$ cat config.mk
export PLATFORM = asap7
export DESIGN_NAME = flash_sched
export DESIGN_NICKNAME = d
export VERILOG_FILES = /design/src/rtl/flash_sched.sv
export SDC_FILE = /design/constraint.sdc
export NUM_CORES = 1
export LEC_CHECK = 0
export ABC_CLOCK_PERIOD_IN_PS = 570
export BUFFER_PORTS_ARGS = -buffer_cell BUFx2_ASAP7_75t_R
export CAP_MARGIN = 10
export CORE_MARGIN = 1
export CORE_UTILIZATION = 59
export CORNER = TC
export CTS_CLUSTER_SIZE = 12
export DETAILED_ROUTE_END_ITERATION = 12
export GPL_TIMING_DRIVEN = 0
export PLACE_DENSITY_LB_ADDON = 0.08
export SKIP_LAST_GASP = 1
export SLEW_MARGIN = 5
export SYNTH_ARGS = -nofsm -noshare
export SYNTH_HDL_FRONTEND = slang
export SYNTH_SLANG_ARGS = --single-unit
$ cat constraint.sdc
# times in ps, capacitances in fF
create_clock -name clk -period 570 [get_ports clk]
set_input_delay 85.5 -clock clk [delete_from_list [all_inputs] [get_ports clk]]
set_output_delay 85.5 -clock clk [all_outputs]
set_load 1 [all_outputs]
$ cat src/rtl/flash_sched.sv
// flash_sched: round-robin LED flash scheduler; define FLASH_SCHED_LATCH_EN to latch request edges
module flash_sched #(
  parameter int NREQ = 4,
  parameter int ON_CYC = 4,
  parameter int OFF_CYC = 4,
  parameter int BLINKS = 3
) (
  input  logic            clk,
  input  logic            rst,
  input  logic [NREQ-1:0] req,
  output logic            ld,
  output logic            busy,
  output logic [NREQ-1:0] gnt,
  output logic            done
);
  localparam int MX = (ON_CYC > OFF_CYC) ? ON_CYC : OFF_CYC;
  localparam int PW = (MX > 1) ? $clog2(MX) : 1;
  localparam int BW = (BLINKS > 1) ? $clog2(BLINKS) : 1;
  localparam int AW = $clog2(NREQ);
  typedef enum logic [1:0] {IDLE, ON, OFF} state_t;
  state_t state, nstate;
  logic [PW-1:0] cnt, ncnt;
  logic [BW-1:0] blk, nblk;
  logic [AW-1:0] ptr, win, idx;
  logic [NREQ-1:0] elig, pick;
  logic take;
  assign take = (state == IDLE) && |elig;
  assign pick = {{(NREQ-1){1'b0}}, 1'b1} << win;
  assign ld = state == ON;
  assign busy = state != IDLE;
`ifdef FLASH_SCHED_LATCH_EN
  logic [NREQ-1:0] pending, req_q;
  assign elig = pending;
  always_ff @(posedge clk)
    if (rst) begin
      pending <= '0;
      req_q <= '0;
    end else begin
      pending <= (pending & ~(take ? pick : '0)) | (req & ~req_q);
      req_q <= req;
    end
`else
  assign elig = req;
`endif
  always_comb begin
    win = ptr;
    idx = ptr;
    for (int k = NREQ - 1; k >= 0; k--) begin
      idx = AW'((int'(ptr) + k) % NREQ);
      if (elig[idx]) win = idx;
    end
  end
  always_comb begin
    nstate = state;
    ncnt = cnt + 1'b1;
    nblk = blk;
    unique case (state)
      IDLE: begin
        ncnt = '0;
        nblk = '0;
        if (|elig) nstate = ON;
      end
      ON: if (cnt == PW'(ON_CYC - 1)) begin
        nstate = OFF;
        ncnt = '0;
      end
      OFF: if (cnt == PW'(OFF_CYC - 1)) begin
        ncnt = '0;
        if (blk == BW'(BLINKS - 1)) nstate = IDLE;
        else begin
          nstate = ON;
          nblk = blk + 1'b1;
        end
      end
      default: nstate = IDLE;
    endcase
  end
  always_ff @(posedge clk)
    if (rst) begin
      state <= IDLE;
      cnt <= '0;
      blk <= '0;
      ptr <= '0;
      gnt <= '0;
      done <= 1'b0;
    end else begin
      state <= nstate;
      cnt <= ncnt;
      blk <= nblk;
      done <= (state == OFF) && (nstate == IDLE);
      if (take) begin
        gnt <= pick;
        ptr <= (win == AW'(NREQ - 1)) ? '0 : win + 1'b1;
      end else if (nstate == IDLE) gnt <= '0;
    end
endmodule

==> qor.yml, run 1 <==
clocking:
  ctsRootBufferMaster: "BUFx2"
  clockBufferDepth: 2
  clk_latency_ps: 42
  numCtsBuffers: 3
  clk_pin_slew_ps: 25
  cts.htree.levels: 1
  postCtsSetupBuffers: 0
  post_cts_resized: 0
  cts.sinks: 13
  cts_tree: "built"
  cts_hold_buf: 0
timing:
  timing.final.hold_violations: 0
  period_needed_ps: 284.4
  setup_viol: 0
  worst_pin_slew_ps: 64.54
  final.setup.worst_slack_ps: 285.6
  fmax_mhz: 3516
  rsz0062_at_grt: "false"
  finalSetupTns_ps: 0
  fin_skew_ps: 3.314
  drv_slew: 0
  relSlewSlack_pct: 79.83
  fin_crit_sh_pct: 49.90
critical_path:
  worstSetupPathType: "flop to primary output"
  slowest_stage: "DFFHQNx1"
  worst_ep_arrival_time_ps: 199
  worstPathMaxFanout: 6
  slowest_delay_ps: 80
  crit_family: "flip-flops"
  critPathLaunchType: "flop"
  required_ps: 485
  end_kind: "primary output"
  cp_common_cell: "INVx1"
  crit_buf_inv: 3
  path_cells: "INVx1, NAND2x1, INVx1, BUFx2"
finish:
  syn2layout_area_growth_pct: 18.68
  insertedDiodeCount: 0
  drive_gt1_share_pct: 29.13
  fin_nets: 110
  finish.instance_area_um2: 12.51
  stdcell_count: 133
pwr:
  internal_power_mw: 0.04547
  comb_power_share_pct: 26.1
  seq_power_share_pct: 49.7
  p_per_area_nw_per_um2: 5227
  switching_share_pct: 30.44
  switchingPower_mw: 0.01991
  ir_drop_mv: 1.417
  pwr-share-clk_pct: 24.2
  p_total_mw: 0.06539
  power.leakage_nw: 9.941
routing:
  drt_first_pass_iters: 3
  drt-initial-drc-count: 28
  vias_per_cell: 5.812
  routedWlPerCell_um: 1.241
  route.detailed.drc: 0
  routed-via-count: 773
  drt-total-wl_um: 165
  ant_nets: 0
synthesis:
  syn_area_um2: 10.54
  synth.largest_area_cell: "DFFHQNx1"
  synth_nets: 94
  ys_types: 25
  synth_top_area_share_pct: 35.96
  synth_common_cells: "INVx1 (15), DFFHQNx1 (13), AO21x1 (8), NOR2x1 (8), NAND2x1 (6)"
  synthTopCellsByArea: "DFFHQNx1 (36%), AO21x1 (6.6%), NOR2x1 (6.6%)"
  synth_most_common_cell: "INVx1"
  synthesis.instances: 88
  synthArstFlopShare_pct: 0
  synth_seq_cells: 13
  synthFlopType: "DFFHQNx1"
  synth.avg_cell_area_um2: 0.1198
  yosysWarnings: 1
  yosysSeqAreaShare_pct: 35.96
floorplan:
  core_area_um2: 16.84
  rows: 15
  die-area_um2: 38.76
  die_height_um: 6.226
  ios: 13
  start_util_pct: 62.60
  die_w_um: 6.226
placed_design:
  pre_cts_ws_ps: 309.0
  dp_hpwl_um: 128.2
  dpl.cell_count: 129
  gp_congestion: 0.5115
  io_buffers: 11
  placed_cell_area_um2: 12.22
worst_hold_path:
  worstHoldPathType: "primary input to flop"
global_routing:
  grt_first_pass_wirelength_um: 276
  grt_max_degree: 10
  grt_pass1_vias: 733
  grt-ovfl-total: 0
  track_usage_pct: 5.881
status:
  status: "finished clean"
flow_run:
  drv_cap: 0
registers in the layout (all words and copies together), names as in the netlist:
| register | cells |
|---|---|
| gnt | 4 |
| blk | 2 |
| cnt | 2 |
| ptr | 2 |
| state | 2 |
| done | 1 |
cell families (layout without fill, tap and decap cells):
family / count (synthesis) / in the layout / synth area share, %
and+or+nand+nor: 31 / 31 / 26.97
AOI/OAI and AO/OA: 25 / 25 / 26.56
buffers and inverters: 17 / 32 / 7.469
DFF: 13 / 13 / 35.96
xor gates and xnor gates: 2 / 2 / 3.043
final cells by class:
class	instances	area (µm²)
Multi-Input combinational cell	58	5.963
Sequential cell	13	3.791
Timing Repair Buffer	11	0.8019
Tap cell	30	0.8748
Buffer	1	0.07290
Clock buffer	4	0.2916
Inverter	16	0.7144
Fill cell	98	4.330
stage by stage:
step / hold slack [ps] / utilization (%)
2_1_floorplan: 63.56 / -
3_3_place_gp: 65.70 / 72.55
3_5_place_dp: 68.00 / 72.55
4_1_cts: 61.55 / 74.29
5_1_grt: 60.29 / 74.29
6_report: 62.08 / 74.29
placed cells by master, fill, tap and decap left out:
cell	instances
NAND2x2	1
OA21x2	5
OR5x1	1
AND4x1	2
AO22x1	1
INVx1	15
OR3x1	4
AOI22x1	1
OAI21x1	1
OAI22x1	2
NAND2x1	6
INVx2	1
OR4x1	1
AO221x1	3
BUFx2	16
XOR2x2	1
AOI21x1	3
XNOR2x2	1
AND3x1	4
AO21x1	8
NOR2x1	8
OR2x2	2
DFFHQNx1	13
OA211x2	1
AND2x2	2
metal layers:
metal | wire [µm] | GRT usage, % | vias up
M7 | 0 | 0 | -
M6 | 0 | 0 | 0
M5 | 7 | 3.088 | 0
M4 | 18 | 2.897 | 9
M3 | 75 | 10.88 | 40
M2 | 63 | 12.13 | 395
M1 | - | - | 329
final timing paths:
path | startpoint | endpoint | slack, ps | cells after the start
worst max-delay path | state[0] | ld | 286 | 4
worst min-delay path | rst | blk[1] | 62 | 2
worst max register to register | ptr[1] | gnt[1] | 346 | 5
worst min register to register | cnt[0] | cnt[0] | 68 | 1
power by group through the flow:
stage          Sequential, mW  Clock, mW  Combinational (mW)
6_report               0.0325     0.0158              0.0170
5_1_grt                0.0326     0.0170              0.0178
4_1_cts                0.0325     0.0160              0.0171
3_5_place_dp           0.0336          0              0.0170
3_3_place_gp           0.0336          0              0.0168
2_1_floorplan          0.0333          0              0.0136
Note: power is estimated with default switching activity, not from simulation.
==> run 2: changes to the inputs <==
--- a/config.mk
+++ b/config.mk
@@ -5,11 +5,12 @@
 export SDC_FILE = /design/constraint.sdc
 export NUM_CORES = 1
 export LEC_CHECK = 0
-export ABC_CLOCK_PERIOD_IN_PS = 570
+export ABC_AREA = 1
+export ABC_CLOCK_PERIOD_IN_PS = 290
 export BUFFER_PORTS_ARGS = -buffer_cell BUFx2_ASAP7_75t_R
 export CAP_MARGIN = 10
 export CORE_MARGIN = 1
-export CORE_UTILIZATION = 59
+export CORE_UTILIZATION = 57
 export CORNER = TC
 export CTS_CLUSTER_SIZE = 12
 export DETAILED_ROUTE_END_ITERATION = 12
==> constraint.sdc (replaced) <==
# times in ps, capacitances in fF
create_clock -name clk -period 290 [get_ports clk]
set_input_delay 43.5 -clock clk [delete_from_list [all_inputs] [get_ports clk]]
set_output_delay 43.5 -clock clk [all_outputs]
set_load 1 [all_outputs]
==> qor.yml, run 2 <==
status:
  status: "finished clean"
clocking:
  numCtsBuffers: 3
  cts_hold_buf: 0
  cts_tree: "built"
  clockBufferDepth: 2
  clk_pin_slew_ps: 26
  cts.htree.levels: 1
  ctsRootBufferMaster: "BUFx2"
  postCtsSetupBuffers: 0
  post_cts_resized: 0
  clk_latency_ps: 42
  cts.sinks: 13
routing:
  routedWlPerCell_um: 1.145
  ant_nets: 0
  vias_per_cell: 5.651
  drt_first_pass_iters: 1
  drt-total-wl_um: 190
  routed-via-count: 938
  drt-initial-drc-count: 0
  route.detailed.drc: 0
finish:
  layout.cells.most_common_list: "NOR2x1 (19), INVx1 (18), BUFx2 (15), NAND2x1 (13), DFFHQNx1 (13)"
  top_register: "gnt"
  multi_input_area_um2: 8.136
  syn2layout_area_growth_pct: 16.69
  largest_register_ffs: 4
  final_common_cell: "NOR2x1"
  stdcell_count: 166
  insertedDiodeCount: 0
  seqCellArea_um2: 3.791
  fin_nets: 139
  fill_cells: 134
  drive_gt1_share_pct: 20.45
  final_util_pct: 71.06
  finish.instance_area_um2: 15.50
synthesis:
  synth_common_cells: "NOR2x1 (19), INVx1 (18), DFFHQNx1 (13), NAND2x1 (13), AOI21x1 (12)"
  synth_top_area_share_pct: 28.54
  yosysWarnings: 1
  ys_types: 23
  synth_seq_cells: 13
  synth.largest_area_cell: "DFFHQNx1"
  yosysSeqAreaShare_pct: 28.54
  synthFlopType: "DFFHQNx1"
  synth.avg_cell_area_um2: 0.1135
  syn_area_um2: 13.28
  synth_most_common_cell: "NOR2x1"
  synthesis.instances: 117
  synth_nets: 123
  synthTopCellsByArea: "DFFHQNx1 (29%), NOR2x1 (13%), AOI21x1 (11%)"
  synthArstFlopShare_pct: 0
worst_hold_path:
  hp-start: "rst"
  worstHoldPathType: "primary input to flop"
  min_to: "gnt[1]"
  worstHoldPathCells: 2
placed_design:
  placed_cell_area_um2: 15.08
  io_buffers: 11
  dp_hpwl_um: 159.8
  dpl.cell_count: 162
  gp_congestion: 0.5094
global_routing:
  grt.busiest_layer: "M2"
  grtUsagem2_pct: 12.14
  grt.m4_usage_pct: 2.765
  grt_max_degree: 9
  grt_pass1_vias: 891
  grt_first_pass_wirelength_um: 330
  track_usage_pct: 5.716
  grtUsagem3_pct: 10.97
  grt-ovfl-total: 0
floorplan:
  die-area_um2: 46.61
  die_height_um: 6.827
  start_util_pct: 60.89
  rows: 17
  ios: 13
  core_area_um2: 21.81
  die_w_um: 6.827
critical_path:
  rrSetupSlack_ps: 20
  worst_ep_arrival_time_ps: 299
  ff2ff_path_depth: 10
  reg2reg_to: "gnt[1]"
  end_kind: "flop"
  worstSetupPathType: "flop to flop"
  required_ps: 320
  r2r_start: "ptr[0]"
  critPathLaunchType: "flop"
  worstPathMaxFanout: 8
timing:
  fin_crit_sh_pct: 92.97
  timing.final.hold_violations: 0
  rsz0062_at_grt: "false"
  drv_slew: 0
  finalSetupTns_ps: 0
  period_needed_ps: 269.6
  relSlewSlack_pct: 79.98
  fin_skew_ps: 2.991
  worst_pin_slew_ps: 64.05
  setup_viol: 0
  fmax_mhz: 3709
pwr:
  seq_power_share_pct: 26.2
  internal_power_mw: 0.1536
  switchingPower_mw: 0.1260
  pwr-share-clk_pct: 15.6
  ir_drop_mv: 7.593
  switching_share_pct: 45.06
  comb_power_share_pct: 58.2
  p_total_mw: 0.2796
  p_per_area_nw_per_um2: 18040
  power.leakage_nw: 12.16
flow_run:
  drv_cap: 0
[run 2: changes by cell type after synthesis, moves of 4 or more]
cell / change
NOR2x1: +11
OAI21x1: +10
AOI21x1: +9
NAND2x1: +7
OA21x2: -5
AO21x1: -4
[run 2: kinds of logic after synthesis]
group | after synthesis | share of synthesized area (%)
AND/OR/NAND/NOR | 50 | 34.80
AO/OA/AOI/OAI | 28 | 23.82
buffers and inverters | 24 | 10.21
flip-flops | 13 | 28.54
XOR/XNOR | 2 | 2.634
[run 2: worst max path at each step]
stage,from,end,slack (ps),cells after the start
3_5_place_dp,ptr[0],gnt[0],20,10
4_1_cts,ptr[0],gnt[1],21,10
5_1_grt,ptr[0],gnt[1],11,10
2_1_floorplan,ptr[1],ptr[1],33,9
3_3_place_gp,ptr[1],gnt[0],22,10
6_report,ptr[0],gnt[1],20,10
[run 2: critical path, stage by stage (launching register included)]
cell and delay (ps):
DFFHQNx1 58, BUFx6f 25, INVx3 15, NAND2x1 19, NAND2x1 12, NAND2x1 22, NAND2x1 15, AOI21x1 24
XOR2x1 36, NAND2x1 16, AOI21x1 13
[run 2: layout make-up]
type | count | area share [%]
Multi-Input combinational cell | 80 | 52.49
Clock buffer | 4 | 2.728
Buffer | 4 | 2.728
Sequential cell | 13 | 24.46
Timing Repair Buffer | 11 | 5.174
Inverter | 20 | 6.021
Tap cell | 34 | 6.397
[run 2: power by group through the flow]
stage / Clock, mW / Sequential, mW / Combinational (mW)
after floorplan: 0 / 0.0754 / 0.145
after global placement: 0 / 0.0757 / 0.161
after detailed placement: 0 / 0.0759 / 0.163
after CTS: 0.0438 / 0.0734 / 0.164
after global routing: 0.0455 / 0.0736 / 0.170
final: 0.0436 / 0.0733 / 0.163
[run 2: per-layer routing]
metal / wire length (µm) / up-vias
M6: 0 / 0
M7: 0 / -
M2: 75 / 492
M1: - / 398
M5: 6 / 0
M3: 91 / 39
M4: 17 / 9
[run 2: through the flow]
step | hold WS (ps) | worst slack, ps
floorplan | 60.38 | 32.72
global placement | 61.56 | 22.08
detailed placement | 63.61 | 19.79
CTS | 22.25 | 20.84
global route | 22.59 | 11.28
finish | 23.11 | 20.38
==> run 3: changes to the inputs <==
--- a/config.mk
+++ b/config.mk
@@ -6,11 +6,14 @@
 export NUM_CORES = 1
 export LEC_CHECK = 0
 export ABC_AREA = 1
-export ABC_CLOCK_PERIOD_IN_PS = 290
+export ABC_CLOCK_PERIOD_IN_PS = 320
 export BUFFER_PORTS_ARGS = -buffer_cell BUFx2_ASAP7_75t_R
 export CAP_MARGIN = 10
+export CELL_PAD_IN_SITES_DETAIL_PLACEMENT = 2
+export CELL_PAD_IN_SITES_GLOBAL_PLACEMENT = 2
+export CORE_ASPECT_RATIO = 1.75
 export CORE_MARGIN = 1
-export CORE_UTILIZATION = 57
+export CORE_UTILIZATION = 38
 export CORNER = TC
 export CTS_CLUSTER_SIZE = 12
 export DETAILED_ROUTE_END_ITERATION = 12
==> constraint.sdc (replaced) <==
# times in ps, capacitances in fF
create_clock -name clk -period 320 [get_ports clk]
set_input_delay 48 -clock clk [delete_from_list [all_inputs] [get_ports clk]]
set_output_delay 48 -clock clk [all_outputs]
set_load 1 [all_outputs]
==> qor.yml, run 3 (synthesis results as in run 2) <==
clocking:
  cts.sinks: 13
  numCtsBuffers: 3
  clk_latency_ps: 41
  post_cts_resized: 0
  clockBufferDepth: 2
  cts.htree.levels: 1
  ctsRootBufferMaster: "BUFx2"
  clk_pin_slew_ps: 23
  cts_tree: "built"
  postCtsSetupBuffers: 0
  cts_hold_buf: 0
critical_path:
  critPathLaunchType: "flop"
  setup.worst_path.start: "ptr[1]"
  slowest_stage: "DFFHQNx1"
  reg2reg_to: "ptr[1]"
  worstSetupPathType: "flop to flop"
  worst_ep_arrival_time_ps: 300
  rrSetupSlack_ps: 51
  ff2ff_path_depth: 10
  r2r_start: "ptr[1]"
  slowest_delay_ps: 55
  end_kind: "flop"
  required_ps: 351
  cp_common_cell: "AOI21x1"
  worstPathMaxFanout: 7
  crit_path_end: "ptr[1]"
  path_cells: "BUFx4f, XNOR2x1, INVx3, NOR2x2, NOR2x1, AOI21x1, INVx1, AOI21x1, AOI21x1, AOI21x1"
flow_run:
  drv_cap: 0
floorplan:
  ios: 13
  die_height_um: 9.821
  die-area_um2: 63.53
  die_w_um: 6.469
  core_area_um2: 33.48
  start_util_pct: 39.68
  rows: 28
routing:
  drt-total-wl_um: 244
  ant_nets: 0
  routed-via-count: 920
  vias_per_cell: 4.894
  drt-initial-drc-count: 1
  drt_first_pass_iters: 2
  routedWlPerCell_um: 1.298
  route.detailed.drc: 0
finish:
  layout.cells.most_common_list: "NOR2x1 (19), INVx1 (18), BUFx2 (16), NAND2x1 (13), DFFHQNx1 (13)"
  fill_cells: 250
  drive_gt1_share_pct: 20.45
  insertedDiodeCount: 0
  fin_nets: 139
  final_common_cell: "NOR2x1"
  top_register: "gnt"
  multi_input_area_um2: 8.136
  syn2layout_area_growth_pct: 20.53
  largest_register_ffs: 4
  seqCellArea_um2: 3.791
pwr:
  p_per_area_nw_per_um2: 15150
  power.leakage_nw: 11.92
  internal_power_mw: 0.1293
  switchingPower_mw: 0.1132
  switching_share_pct: 46.69
  seq_power_share_pct: 27.4
  pwr-share-clk_pct: 11.4
  comb_power_share_pct: 61.2
  ir_drop_mv: 3.648
status:
  status: "finished clean"
timing:
  timing.final.hold_violations: 0
  worst_pin_slew_ps: 66.42
  fin_skew_ps: 2.521
  fmax_mhz: 3720
  final.setup.worst_slack_ps: 51.18
  finalSetupTns_ps: 0
  rsz0062_at_grt: "false"
  period_needed_ps: 268.8
  setup_viol: 0
  relSlewSlack_pct: 79.25
  drv_slew: 0
  fin_crit_sh_pct: 84.01
worst_hold_path:
  worstHoldPathType: "primary input to flop"
global_routing:
  grt.busiest_layer: "M3"
  grt.m4_usage_pct: 0.7270
  grt_first_pass_wirelength_um: 417
  grt-ovfl-total: 0
  track_usage_pct: 5.141
  grt_max_degree: 9
  grt_pass1_vias: 981
  grtUsagem3_pct: 12.61
  grtUsagem2_pct: 8.000
placed_design:
  dp_hpwl_um: 217.1
  gp_congestion: 0.5453
  pre_cts_ws_ps: 46.95
  io_buffers: 11
[run 3: per-stage QoR]
step                      hold WS, ps  total power, mW  instance area (µm²)  util (%)  instances
after floorplan                 60.38           0.1997                13.28         -        117
after global placement          62.13           0.2164                15.72     46.95        184
after detailed placement        63.79           0.2192                15.72     46.95        184
after CTS                       28.28           0.2459                16.01     47.82        188
after global routing            26.81           0.2549                16.01     47.82        188
final                           28.76           0.2425                16.01     47.82        188
[run 3: how the worst min path moves through the flow]
stage,from,to,slack [ps],cells past startpoint
floorplan,cnt[0],cnt[0],60,1
global placement,cnt[0],cnt[0],62,1
detailed placement,gnt[0],gnt[0],64,3
CTS,rst,ptr[0],28,2
global route,rst,gnt[2],27,2
finish,rst,gnt[1],29,2
[run 3: worst max-delay path: cells and delay by family (launching register included)]
kind                   cells  cell delay, ps
flip-flops                 1              55
AO/OA/AOI/OAI              4              75
AND/OR/NAND/NOR            2              29
buffers and inverters      3              59
XOR/XNOR                   1              38
[run 3: final cells by class]
cell class	instances	share of cell area (%)
multi-input cells	80	50.82
flip-flops and latches	13	23.68
well taps	56	10.20
inverters	20	5.829
repair buffers	11	5.009
plain buffers	4	2.641
clock buffers	4	1.821
[run 3: routing by layer]
metal  wire, µm  share of wire [%]
M7            0                  0
M6            0                  0
M5           12                4.9
M4            6                2.5
M3          151                 62
M2           74                 30
[run 3: power by group through the flow]
| stage | sequential [mW] | combinational (mW) | clock, mW |
|---|---|---|---|
| after floorplan | 0.0683 | 0.131 | 0 |
| after global placement | 0.0685 | 0.148 | 0 |
| after detailed placement | 0.0688 | 0.150 | 0 |
| after CTS | 0.0666 | 0.151 | 0.0287 |
| after global routing | 0.0668 | 0.157 | 0.0306 |
| final | 0.0665 | 0.148 | 0.0276 |
